`config.mk`:
```
export PLATFORM = ihp-sg13g2
export DESIGN_NAME = seg_timer_display
export DESIGN_NICKNAME = d
export VERILOG_FILES = /design/src/rtl/seg_timer_display.sv
export SDC_FILE = /design/constraint.sdc
export NUM_CORES = 1
export LEC_CHECK = 0
export BUFFER_PORTS_ARGS = -buffer_cell sg13g2_buf_4
export CAP_MARGIN = 20
export CORE_MARGIN = 22
export CORE_UTILIZATION = 25
export CTS_CLUSTER_DIAMETER = 100
export DETAILED_ROUTE_END_ITERATION = 16
export GPL_TIMING_DRIVEN = 0
export PLACE_DENSITY = 0.49
export RECOVER_POWER = 50
export SLEW_MARGIN = 15
export SYNTH_ARGS = -nofsm -noshare
export SYNTH_HDL_FRONTEND = slang
export SYNTH_SLANG_ARGS = --single-unit
```
`constraint.sdc`:
```
create_clock -name clk -period 1.9 [get_ports clk]
set_input_delay 0.38 -clock clk [delete_from_list [all_inputs] [get_ports clk]]
set_output_delay 0.38 -clock clk [all_outputs]
set_load 0.005 [all_outputs]
```
`src/rtl/seg_timer_display.sv`:
```
// seg_timer_display: BCD MM:SS round timer multiplexed onto a 4-digit common-anode display.
// Optional pause blink (display dark on alternate seconds while paused or done) under SEG_PAUSE_BLINK_EN.
module seg_timer_display #(
    parameter int MAX_MIN     = 59,
    parameter int SCAN_DIGITS = 4
) (
    input  logic       clk,
    input  logic       rst,
    input  logic       seg_tick,
    input  logic       sec_tick,
    input  logic       run,
    input  logic       clear,
    output logic [6:0] seg,
    output logic       dp,
    output logic [3:0] an,
    output logic       done
);
    localparam logic [3:0] MAX_TENS = 4'(MAX_MIN / 10);
    localparam logic [3:0] MAX_ONES = 4'(MAX_MIN % 10);

    logic [3:0] sec_ones_q, sec_tens_q, min_ones_q, min_tens_q;
    logic [3:0] sec_ones_d, sec_tens_d, min_ones_d, min_tens_d;
    logic       done_q, done_d;
    logic [1:0] idx_q, idx_d;
    logic [3:0] an_q, an_d;
    logic [6:0] seg_q, seg_d;
    logic       dp_q, dp_d;
    logic       step, at_max, adv, wrap_so, wrap_st, wrap_mo, blank;
    logic [3:0] digit;

    function automatic logic [6:0] seg_code(input logic [3:0] d);
        case (d)
            4'd0:    seg_code = 7'b1000000;
            4'd1:    seg_code = 7'b1111001;
            4'd2:    seg_code = 7'b0100100;
            4'd3:    seg_code = 7'b0110000;
            4'd4:    seg_code = 7'b0011001;
            4'd5:    seg_code = 7'b0010010;
            4'd6:    seg_code = 7'b0000010;
            4'd7:    seg_code = 7'b1111000;
            4'd8:    seg_code = 7'b0000000;
            4'd9:    seg_code = 7'b0010000;
            default: seg_code = 7'b1111111;
        endcase
    endfunction

`ifdef SEG_PAUSE_BLINK_EN
    logic phase_q;
    always_ff @(posedge clk) begin
        if (rst || clear || (run && !done_q))
            phase_q <= 1'b0;
        else if (sec_tick && (done_q || |{sec_ones_q, sec_tens_q, min_ones_q, min_tens_q}))
            phase_q <= ~phase_q;
    end
    assign blank = phase_q;
`else
    assign blank = 1'b0;
`endif

    always_comb begin
        step    = run && sec_tick && !done_q;
        at_max  = min_tens_q == MAX_TENS && min_ones_q == MAX_ONES && sec_tens_q == 4'd5 && sec_ones_q == 4'd9;
        adv     = step && !at_max;
        wrap_so = sec_ones_q == 4'd9;
        wrap_st = wrap_so && sec_tens_q == 4'd5;
        wrap_mo = wrap_st && min_ones_q == 4'd9;
        sec_ones_d = clear ? 4'd0 : adv ? (wrap_so ? 4'd0 : sec_ones_q + 4'd1) : sec_ones_q;
        sec_tens_d = clear ? 4'd0 : (adv && wrap_so) ? (wrap_st ? 4'd0 : sec_tens_q + 4'd1) : sec_tens_q;
        min_ones_d = clear ? 4'd0 : (adv && wrap_st) ? (wrap_mo ? 4'd0 : min_ones_q + 4'd1) : min_ones_q;
        min_tens_d = clear ? 4'd0 : (adv && wrap_mo) ? min_tens_q + 4'd1 : min_tens_q;
        done_d     = clear ? 1'b0 : (step && at_max) ? 1'b1 : done_q;
        // Display samples the pre-edge timer; a same-cycle increment shows on a later scan.
        digit = idx_q == 2'd0 ? sec_ones_q : idx_q == 2'd1 ? sec_tens_q : idx_q == 2'd2 ? min_ones_q : min_tens_q;
        idx_d = seg_tick ? idx_q + 2'd1 : idx_q;
        an_d  = !seg_tick ? an_q : blank ? 4'b1111 : ~(4'b0001 << idx_q);
        seg_d = seg_tick ? seg_code(digit) : seg_q;
        dp_d  = seg_tick ? idx_q != 2'd2 : dp_q;
    end

    always_ff @(posedge clk) begin
        if (rst) begin
            sec_ones_q <= 4'd0;
            sec_tens_q <= 4'd0;
            min_ones_q <= 4'd0;
            min_tens_q <= 4'd0;
            done_q     <= 1'b0;
            idx_q      <= 2'd0;
            an_q       <= 4'b1111;
            seg_q      <= 7'b1111111;
            dp_q       <= 1'b1;
        end else begin
            sec_ones_q <= sec_ones_d;
            sec_tens_q <= sec_tens_d;
            min_ones_q <= min_ones_d;
            min_tens_q <= min_tens_d;
            done_q     <= done_d;
            idx_q      <= idx_d;
            an_q       <= an_d;
            seg_q      <= seg_d;
            dp_q       <= dp_d;
        end
    end

    assert property (@(posedge clk) disable iff (rst) $countones(~an_q) <= 1 && SCAN_DIGITS == $bits(an_q));

    assign seg  = seg_q;
    assign dp   = dp_q;
    assign an   = an_q;
    assign done = done_q;
endmodule

```
## Word level (Yosys, flattened, before mapping)

Memory sizes are Yosys's and may differ from the RTL's. A register that Yosys moved wholly into a read port is not among the register bits.
Index checks and enable logic that the tools add are counted.

| storage, ports and cells | value |
|---|---|
| memory bits (read-only) | 112 |
| output and inout port bits | 13 |
| input port bits | 6 |
| memories | 1 |
| flip-flop bits (word level) | 24 |

Memories:

| memory | depth | bits a word | read ports | clocked after Yosys merged registers in | wr ports | line | source |
|---|---|---|---|---|---|---|---|
| (no name shown) | 16 | 7 | 1 | 1 | 0 | 32 | `case (d)` |

| cells by class | value |
|---|---|
| equal/unequal tests | 7 |
| shifts and indexed selects | 1 |
| mux-type cells | 6 |
| bitwise operators | 1 |
| $add $sub $neg | 5 |
| reduce and logical (&&, ||, !) cells | 16 |

Operator list:

| operator | number |
|---|---|
| $mux W4 | 6 |
| $add A4 B1 Y4 const B | 4 |
| $logic_and A1 B1 Y1 | 12 |
| $eq A4 B3 Y1 const B | 2 |
| $eq A4 B4 Y1 const B | 2 |
| $not A4 Y4 | 1 |
| $shl A1 B2 Y4 const A | 1 |
| $add A2 B1 Y2 const B | 1 |
| $eq A2 B1 Y1 const B | 1 |
| $eq A2 B2 Y1 const B | 1 |
| $logic_not A1 Y1 | 2 |
| $logic_not A2 Y1 | 1 |
| $ne A2 B2 Y1 const B | 1 |
| $reduce_or A2 Y1 | 1 |

## Logic depth before layout (Yosys ltp)

Gate-level depths: netlist (run 1).

| depth | value |
|---|---|
| depth in word-level cells | 7 |
| gate-level depth with buffers | 7 |
| depth with buffers taken out | 5 |

## Least setup slack after synthesis (run 1)

Ideal clock, no wire load.

| timing | value |
|---|---|
| path type | input-to-reg |
| from | input port sec_tick |
| to | register min_tens_q[3] |
| path buffers | 0 |
| required time | 1775 ps |
| data arrival time | 1233 ps |
| path slack | 542 ps |
| library setup time | 125 ps |
| stages | 5 |
| path through | nand3b_1 nor3_2 nand4_1 or3_1 a21oi_1 |

| between the ends | value |
|---|---|
| word-level cells in the longest chain between the ends | 4 |

Ends and longest elaborated chain:

| item | line | source |
|---|---|---|
| start: declaration | 10 | `input logic sec_tick,` |
| $logic_and A1 B1 Y1 (2 in series) | 61 | `step = run && sec_tick && !done_q;` |
| $logic_and A1 B1 Y1 | 63 | `adv = step && !at_max;` |
| $logic_and A1 B1 Y1 | 70 | `min_tens_d = clear ? 4'd0 : (adv && wrap_mo) ? min_tens_q + 4'd1 : min_tens_q;` |
| end signal: assignment | 95 | `min_tens_q <= min_tens_d;` |
| end: declaration | 21 | `logic [3:0] sec_ones_q, sec_tens_q, min_ones_q, min_tens_q;` |

Every way passes these cells.
A chain may end at the register's enable or synchronous reset.

## Worst setup path in the final report (run 1)

| timing | value |
|---|---|
| from | register idx_q[1] |
| to | register seg_q[0], in the netlist seg[0] |

| between the ends | value |
|---|---|
| word-level cells in the longest chain between the ends | 4 |
| elaborated cells on any way between the ends | 6 |

Ends and longest elaborated chain:

| item | line | source |
|---|---|---|
| start: declaration | 24 | `logic [1:0] idx_q, idx_d;` |
| start signal: assignment | 97 | `idx_q <= idx_d;` |
| $eq A2 B2 Y1 | 73 | `digit = idx_q == 2'd0 ? sec_ones_q : idx_q == 2'd1 ? sec_tens_q : idx_q == 2'd2 ? min_ones_q : min_tens_q;` |
| $mux W4 (2 in series) | 73 |  |
| $mux W4 * | 73 |  |
| end: declaration | 26 | `logic [6:0] seg_q, seg_d;` |

Every way passes the cells marked *; elsewhere a longest branch is shown, timed or not.

==> results of run 1 <==
==> layer usage <==
metal,up-vias,share of wire [%],global-route usage (%)
Metal4,0,0.70,0
Metal2,596,54,7.64
Metal1,766,-,-
Metal5,-,0,0
Metal3,11,45,5.69
==> cell usage after synthesis, drive strengths merged, types with 6 or more instances <==
library cell	number
a21oi	15
buf	9
dfrbpq	30
inv	8
nand2	14
nand2b	7
nand3	7
nor2	20
nor3	10
o21ai	17
or2	6
==> per-stage QoR <==
step | total power [W] | worst slack, ps | utilization, % | hold WS (ps)
global placement | 0.000952 | 242 | 30.0 | 300
detailed placement | 0.000956 | 280 | 30.5 | 305
global route | 0.00133 | 261 | 31.7 | 328
finish | 0.00128 | 406 | 31.7 | 306
CTS | 0.00130 | 375 | 31.7 | 316
floorplan | 0.000919 | 542 | - | 284
==> cells by family (layout without fill, tap and decap cells) <==
logic type             count (synthesis)  after routing  synth area share, %
AO/OA/AOI/OAI                         37             37                 11.7
XOR/XNOR                              10             10                 4.81
buffers and inverters                 17             53                 3.67
flip-flops                            30             30                 48.7
multiplexers                           5              5                 5.66
other                                  1             30                0.241
AND/OR/NAND/NOR                       85             85                 25.2
==> flip-flops by register name (all words and copies together) (netlist names) <==
signal / flops
min_tens_q: 4
done: 1
sec_ones_q: 4
seg: 7
idx_q: 2
an: 4
min_ones_q: 4
sec_tens_q: 4
==> worst max path at each step <==
stage	start	end	slack (ps)	cells after the start
after floorplan	sec_tick	min_tens_q[3]	540	5
after global placement	sec_tick	min_tens_q[3]	240	6
after detailed placement	sec_tick	min_tens_q[3]	280	7
after CTS	idx_q[1]	seg[3]	370	8
after global routing	idx_q[1]	seg[3]	260	8
final	idx_q[1]	seg[0]	410	9
==> worst max-delay path, stage by stage, from the launching register on <==
cell	delay (ps)
dfrbpq_1	170
buf_1	80
buf_1	230
mux4_1	280
buf_1	80
buf_1	140
or2_1	180
a21oi_1	90
a21o_1	90
o21ai_1	60
==> area by class of cell <==
type / count / area, um2 / share of cell area, %
buffer: 9 / 65.3 / 1.78
clock buffer: 9 / 131 / 3.56
timing repair buffer: 25 / 305 / 8.30
sequential: 30 / 1470 / 40.0
clock inverter: 2 / 10.9 / 0.297
multi-input combinational: 137 / 1430 / 38.9
tie: 30 / 218 / 5.93
inverter: 8 / 43.5 / 1.19
==> power by group <==
group          total [W]  internal, W  switching (W)
logic          0.0000852    0.0000434      0.0000417
clock network   0.000340     0.000176       0.000164
registers       0.000856     0.000852     0.00000424
total            0.00128      0.00107       0.000210
==> summary.md, run 1 <==
| Metric | Value |
|---|---|
| Outcome | finished clean |
| Count of cell types in the netlist | 30 |
| Hold EP | done |
| CTS Root Cell | buf_4 |
| Post-synth design cell area | 3020 um2 |
| Final worst-path cycle share | 78.6% |
| Placement-stage cell area | 3530 um2 |
| CP Data Arrival Time | 1610 ps |
| I/O Buffers | 17 |
| Clock Latency Late Sink | 230 ps |
| Final hold viol count | 0 |
| I/O pins | 19 |
| Final Max Slew Viols | 0 |
| Cell area after layout | 3670 um2 |
| Cells after Synth | 185 |
| Total grt overflow | 0 |
| Leakage | 502 nW |
| Total Neg Setup Slack | 0 ps |
| H-Tree Depth | 3 |
| Worst setup EP type | flop |
| Initial DRT Pass Iterations | 4 |
| Area contributors post-synth | dfrbpq_1 (49%), o21ai_1 (5.1%), mux4_1 (5.1%) |
| Max_cap viols | 0 |
| # setup viols final | 0 |
| Antenna violations before repair | 0 |
| Max FO, Critical Path | 8 |
| Final-layout fill cell count | 792 |
| CP required | 2010 ps |
| Total track usage | 3.28% |
| Core ar. | approximately 12000 um2 |
| Cell taking the most area after synthesis | dfrbpq_1 |
| Die ar. | 23700 um2 |
| GP Congestion | about 0.5 |
| Main synth FF type | dfrbpq_1 |
| Reg2Reg Depth | 9 |
| Post-DR wirelength/cell | 21.6 um |
| First-pass GRT wire length | roughly 8.5 mm |
| Share of cells above drive strength 1 | about 5.6% |
| Share of the synthesized area in the top cell type | between 40% and 50% |
| Non-Filler Instances | 250 |
| Area growth syn-to-layout | 21.7% |
| Antenna cells | 0 |
| Largest net degree at the start of global routing | 9 |
| Hold_buf cts | 0 |
| Warnings from Yosys | 1 |
| Reg2Reg Capture Point | seg[0] |
| Metal3 wire len | 2.46 mm |
| Dpl cells | between 200 and 250 |
| Setup bufs post-CTS | 0 |
| CP Class | flop to flop |
| Row cnt | 28 |
| CTS Buf Count | 9 |
| Syn Area/Cell | 16.3 um2 |
| Post-DRT Antenna Nets | 0 |
| Worst R2R Setup Slack | 410 ps |
| PD cells | 349 nW/um2 |
| Resize count post-CTS | 0 |
| Hold Path Class | flop to flop |
| Most frequent cells in the layout | dfrbpq_1 (30), tiehi (30), nor2_1 (20) |
| Residual DRC | 0 |
| Max Clock Freq | 669 MHz |
| Initial core utilization | 26.0% |
| Worst slew pin tran | between 300 and 400 ps |
| Post-route clock skew | around 3.6 ps |
| Tmin final | 1490 ps |
| Max-fanout violation count | 0 |
| VDD IR max | between 0.002 and 0.003 V |
| Nets | 256 |
| CTS Buffer Depth | 2 |
| HPWL Detailed | 4.03 mm |
| Die width | between 150 and 200 um |
| DR WL Metal4 | 38 um |
| WL Metal2 | roughly 2.9 mm |
| HP Start | done |
| Avg Vias per Cell | 5.49 |
| Via count | 1373 |
| Initial DRC count | 38 |
| Clock transition at path regs | 40 ps |
| Clk sink count | 30 |
| Die Height | 154 um |
| Well-Tap Cells | 0 |
| CP Launch Type | flop |
| Worst R2R Start | idx_q[1] |
| Vias in the first global route | 1385 |
| Hold Crit Depth | 2 |
| Max-slew headroom | 87.2% |
| Routed WL | 5.40 mm |
| Clock tree from TritonCTS | built |
| Sequential-to-total area share from yosys stat | 48.7% |
| Seq cells post-synth | 30 |
| RSZ-0062 raised after global routing | false |
(Power assumes the default switching activity.)
==> run 2: changes to the inputs <==
clock period = 1.45 ns   (was 1.9 ns; I/O delays follow)
==> summary.md, run 2 (synthesized netlist as in run 1, its figures left out) <==
| Metric | Value |
|---|---|
| First-pass GRT wire length | 8.53 mm (unchanged) |
| Antenna violations before repair | 0 (unchanged) |
| Tmin final | 1370 ps (-128 ps) |
| Core ar. | 11600 um2 (unchanged) |
| Nets | 258 (+0.78%) |
| Hold Path Class | input pin to flop |
| Largest register FFs | 7 (unchanged) |
| Residual DRC | 0 (unchanged) |
| Stages on the worst setup path | 7 (-2) |
| CP Buf/Inv Count | 2 (-2) |
| Max FO, Critical Path | 8 (unchanged) |
| PD cells | 454 nW/um2 (+30%) |
| Clock tree from TritonCTS | built |
| GP Congestion | 0.501 (unchanged) |
| Total track usage | 3.28% (unchanged) |
| Dpl cells | 239 (unchanged) |
| CTS Buffer Depth | 2 (unchanged) |
| Hold_buf cts | 0 (unchanged) |
| Final Max Slew Viols | 0 (unchanged) |
| Antenna cells | 0 (unchanged) |
| Leakage | 500 nW (-0.47%) |
| Routed WL | 5.45 mm (+1.0%) |
| CP max-delay cell | nand3b_1 |
| CTS Buf Count | 9 (unchanged) |
| Max_cap viols | 0 (unchanged) |
| Most frequent cells in the layout | dfrbpq_1 (30), tiehi (30), nor2_1 (20) |
| Row cnt | 28 (unchanged) |
| Worst path max stage delay | 200 ps (-80 ps) |
| Die ar. | 23700 um2 (unchanged) |
| CP Launch Type | flop |
| Critical Path, Cell by Cell | nand3b_1, nor3_2, buf_1, nand4_1, buf_2, or3_1, a21oi_1 |
| H-Tree Depth | 3 (unchanged) |
| Worst slack, placed | -80.0 ps (-360 ps) |
| Vias in the first global route | 1385 (unchanged) |
| Hold Crit Depth | 3 (+1) |
| VDD IR max | 0.00334 V (+31%) |
| Initial core utilization | 26.0% (unchanged) |
| Largest net degree at the start of global routing | 9 (unchanged) |
| Final-layout fill cell count | 796 (+0.51%) |
| CP Class | flop to flop |
| Worst slew pin tran | 322 ps (-0.0925 ps) |
| Clk sink count | 30 (unchanged) |
| # setup viols final | 0 (unchanged) |
| Reg2Reg Depth | 7 (-2) |
| Final hold viol count | 0 (unchanged) |
| Post-route clock skew | 3.36 ps (-0.274 ps) |
| Worst setup EP type | flop |
| Initial DRC count | 43 (+13%) |
| Total grt overflow | 0 (unchanged) |
| Via count | 1402 (+2.1%) |
| Clock Latency Late Sink | 230 ps (about the same) |
| RSZ-0062 raised after global routing | true |
| Non-Filler Instances | 252 (+0.80%) |
| Post-DRT Antenna Nets | 0 (unchanged) |
| CP Data Arrival Time | 1470 ps (-140 ps) |
| Post-DR wirelength/cell | 21.6 um (+0.22%) |
| Share of cells above drive strength 1 | 7.54% (+1.9 points) |
| Worst hold slack | 246 ps (-59.9 ps) |
| Avg Vias per Cell | 5.56 (+1.3%) |
| Initial DRT Pass Iterations | 4 (unchanged) |
| Outcome | finished clean |
| Post-route setup slack | 84.3 ps (-322 ps) |
| Top delay family on crit path | simple AND/OR/NAND/NOR gates |
| Max Clock Freq | 732 MHz (+9.4%) |
| Die Height | 154 um (unchanged) |
| CTS Root Cell | buf_4 |
| HPWL Detailed | 4.03 mm (unchanged) |
| CP required | 1550 ps (-460 ps) |
| Well-Tap Cells | 0 (unchanged) |
| I/O Buffers | 17 (unchanged) |
| Placement-stage cell area | 3530 um2 (unchanged) |
| Final worst-path cycle share | 94.2% (+16 points) |
| Max-slew headroom | 87.2% (about the same) |
| I/O pins | 19 (unchanged) |
| Die width | 154 um (unchanged) |
| Total Neg Setup Slack | 0 ps (unchanged) |
| Cell area after layout | 3700 um2 (+0.74%) |
| Area growth syn-to-layout | 22.6% |
| Max-fanout violation count | 0 (unchanged) |
| Clock transition at path regs | 40 ps (about the same) |
## run 2: cell count changes in the layout (fill, tap and decap cells not counted)
cell	before	now
buf_2	0	3
buf_1	17	15
buf_4	12	14
dlygate4sd2_1	14	13
## run 2: per-layer routing
| layer | track usage, % | up-vias | wire length (um) |
|---|---|---|---|
| Metal5 | 0 | - | 0 |
| Metal4 | 0 | 0 | 21 |
| Metal3 | 5.69 | 6 | 2480 |
| Metal2 | 7.64 | 624 | 2950 |
| Metal1 | - | 772 | - |
## run 2: power by group
| part | switching (W) | internal (W) |
|---|---|---|
| Clock | 0.000213 | 0.000231 |
| Sequential | 0.00000556 | 0.00112 |
| Combinational | 0.0000554 | 0.0000586 |
| Total | 0.000274 | 0.00141 |
## run 2: worst min-delay path, delay by kind of cell
| family | cells | cell delay (ps) |
|---|---|---|
| AND/OR/NAND/NOR | 1 | 30 |
| AO/OA/AOI/OAI | 1 | 50 |
| buffers and inverters | 1 | 60 |
## run 2: per-stage QoR
step	util (%)	total power, W
after floorplan	-	0.00120
after detailed placement	30.5	0.00125
final	31.9	0.00168
after global placement	30.0	0.00125
after global routing	31.9	0.00175
after CTS	31.7	0.00171
## run 2: repair_timing
action	in CTS	in global routing
pin swaps	0	1
setup buffers	0	2
gates resized for setup	1	2
setup endpoints to repair	4	5
## run 2: final timing paths
kind         slack [ps]  start             to
max                  80   done  min_tens_q[3]
min                 250    run           done
max reg2reg          80   done  min_tens_q[3]
min reg2reg         310   done           done
## run 2: cell type report
class	instances	area, um2	share of cell area [%]
multi-input cells	137	1430	38.6
clock inverters	2	10.9	0.294
inverters	8	43.5	1.18
clock buffers	9	131	3.53
plain buffers	9	67.1	1.82
flip-flops and latches	30	1470	39.7
tie cells	30	218	5.89
repair buffers	27	330	8.93
==> run 3: changes to the inputs <==
PLACE_DENSITY = 0.41   (was 0.49)
==> summary.md, run 3 (synthesized netlist as in run 1, its figures left out) <==
| Metric | Value |
|---|---|
| Outcome | finished clean |
| Most frequent cells in the layout | dfrbpq_1 (30), tiehi (30), nor2_1 (20) |
| Well-Tap Cells | 0 (unchanged) |
| Die ar. | 23700 um2 (unchanged) |
| Leakage | 500 nW (about the same) |
| CTS Buf Count | 9 (unchanged) |
| Share of cells above drive strength 1 | 9.52% (+2.0 points) |
| CP Buf/Inv Count | 4 (+2) |
| CTS Buffer Depth | 2 (unchanged) |
| Non-Filler Instances | 252 (unchanged) |
| PD cells | 453 nW/um2 (-0.29%) |
| Routed WL | 5.68 mm (+4.2%) |
| Antenna violations before repair | 0 (unchanged) |
| Nets | 258 (unchanged) |
| CP dominant cell by count | buf_2 |
| Clock tree from TritonCTS | built |
| Largest register FFs | 7 (unchanged) |
| Max FO, Critical Path | 8 (unchanged) |
| GP Congestion | 0.503 (+0.24%) |
| Hold_buf cts | 0 (unchanged) |
| # setup viols final | 0 (unchanged) |
| Worst slack, placed | -148 ps (-68.0 ps) |
| CTS Root Cell | buf_4 |
| Die Height | 154 um (unchanged) |
| CP Class | flop to flop |
| Max Clock Freq | 740 MHz (+1.1%) |
| Total track usage | 3.51% (+0.23 points) |
| Residual DRC | 0 (unchanged) |
| First-pass GRT wire length | 8.99 mm (+5.4%) |
| Post-route clock skew | 5.48 ps (+2.12 ps) |
| CP Data Arrival Time | 1470 ps (about the same) |
| Via count | 1384 (-1.3%) |
| Total grt overflow | 0 (unchanged) |
| Initial DRT Pass Iterations | 4 (unchanged) |
| Total Neg Setup Slack | 0 ps (unchanged) |
| H-Tree Depth | 3 (unchanged) |
| Hold Path Class | input pin to flop |
| Max-slew headroom | 87.2% (about the same) |
| Row cnt | 28 (unchanged) |
| Vias in the first global route | 1444 (+4.3%) |
| Core ar. | 11600 um2 (unchanged) |
| Antenna cells | 0 (unchanged) |
| Critical Path, Cell by Cell | buf_2, buf_4, mux4_1, buf_1, buf_2, or2_2, a221oi_1, nor2_1 |
| HPWL Detailed | 4.28 mm (+6.3%) |
| Post-route setup slack | 99.4 ps (+15.1 ps) |
| I/O pins | 19 (unchanged) |
| Avg Vias per Cell | 5.49 (-1.3%) |
| Clock transition at path regs | 40 ps (about the same) |
| Final worst-path cycle share | 93.1% (-1.0 points) |
| CP Launch Type | flop |
| I/O Buffers | 17 (unchanged) |
| Final-layout fill cell count | 785 (-1.4%) |
| Final hold viol count | 0 (unchanged) |
| Clk sink count | 30 (unchanged) |
| Clock Latency Late Sink | 230 ps (about the same) |
| Worst path max stage delay | 240 ps (+40 ps) |
| Tmin final | 1350 ps (-15.1 ps) |
| Top delay family on crit path | buffers and inverters |
| Post-DRT Antenna Nets | 0 (unchanged) |
| Initial DRC count | 57 (+33%) |
| Worst setup EP type | flop |
| Max-fanout violation count | 0 (unchanged) |
| Largest net degree at the start of global routing | 9 (unchanged) |
| Total power | 0.00168 W (+0.25%) |
| CP required | 1560 ps (about the same) |
| Max_cap viols | 0 (unchanged) |
| Worst slew pin tran | 321 ps (-0.958 ps) |
| Area growth syn-to-layout | 23.3% |
| Post-DR wirelength/cell | 22.6 um (+4.2%) |
| RSZ-0062 raised after global routing | false |
| Final Max Slew Viols | 0 (unchanged) |
| Initial core utilization | 26.0% (unchanged) |
| CP max-delay cell | mux4_1 |
| Dpl cells | 239 (unchanged) |
| Die width | 154 um (unchanged) |
| VDD IR max | 0.0114 V (+240%) |
[run 3: layer usage]
layer	vias up	wire length [um]	global-route usage (%)
Metal5	-	0	0
Metal4	0	32	0
Metal3	12	2600	5.83
Metal2	603	3050	8.51
Metal1	769	-	-
[run 3: final timing paths]
check | end | slack (ps) | startpoint | depth (start not counted)
worst max-delay path | seg[3] | 100 | idx_q[1] | 8
worst min-delay path | done | 250 | run | 3
worst max register to register | seg[3] | 100 | idx_q[1] | 8
worst min register to register | done | 300 | done | 2
[run 3: area by class of cell]
class / count / area, um2 / share of cell area (%)
inverter: 8 / 43.5 / 1.17
multi-input combinational: 137 / 1440 / 38.7
buffer: 9 / 67.1 / 1.81
clock inverter: 2 / 10.9 / 0.293
tie: 30 / 218 / 5.86
timing repair buffer: 27 / 341 / 9.18
sequential: 30 / 1470 / 39.5
clock buffer: 9 / 131 / 3.51
[run 3: power by group]
group / internal, W / switching, W
Combinational: 0.0000587 / 0.0000552
Sequential: 0.00112 / 0.00000549
Clock: 0.000231 / 0.000218
Total: 0.00141 / 0.000278
[run 3: what timing repair did]
action | CTS | global route
setup buffers | 1 | 1
gates resized for setup | 1 | 6
hold endpoints to repair | 0 | 0
pin swaps | 1 | 1
endpoints found under the setup margin | 5 | 8
[run 3: per-stage QoR]
stage	util, %	area (um2)	hold WS [ps]
after global placement	30.0	3470	302
after detailed placement	30.5	3530	303
after global routing	32.1	3720	228
final	32.1	3720	247
after floorplan	-	3230	284
after CTS	31.8	3690	233
[run 3: worst register-to-register path, stage by stage (launching register included)]
cell and delay [ps]:
dfrbpq_1 170, buf_2 70, buf_4 130, mux4_1 240, buf_1 90, buf_2 120
or2_2 170, a221oi_1 190, nor2_1 60
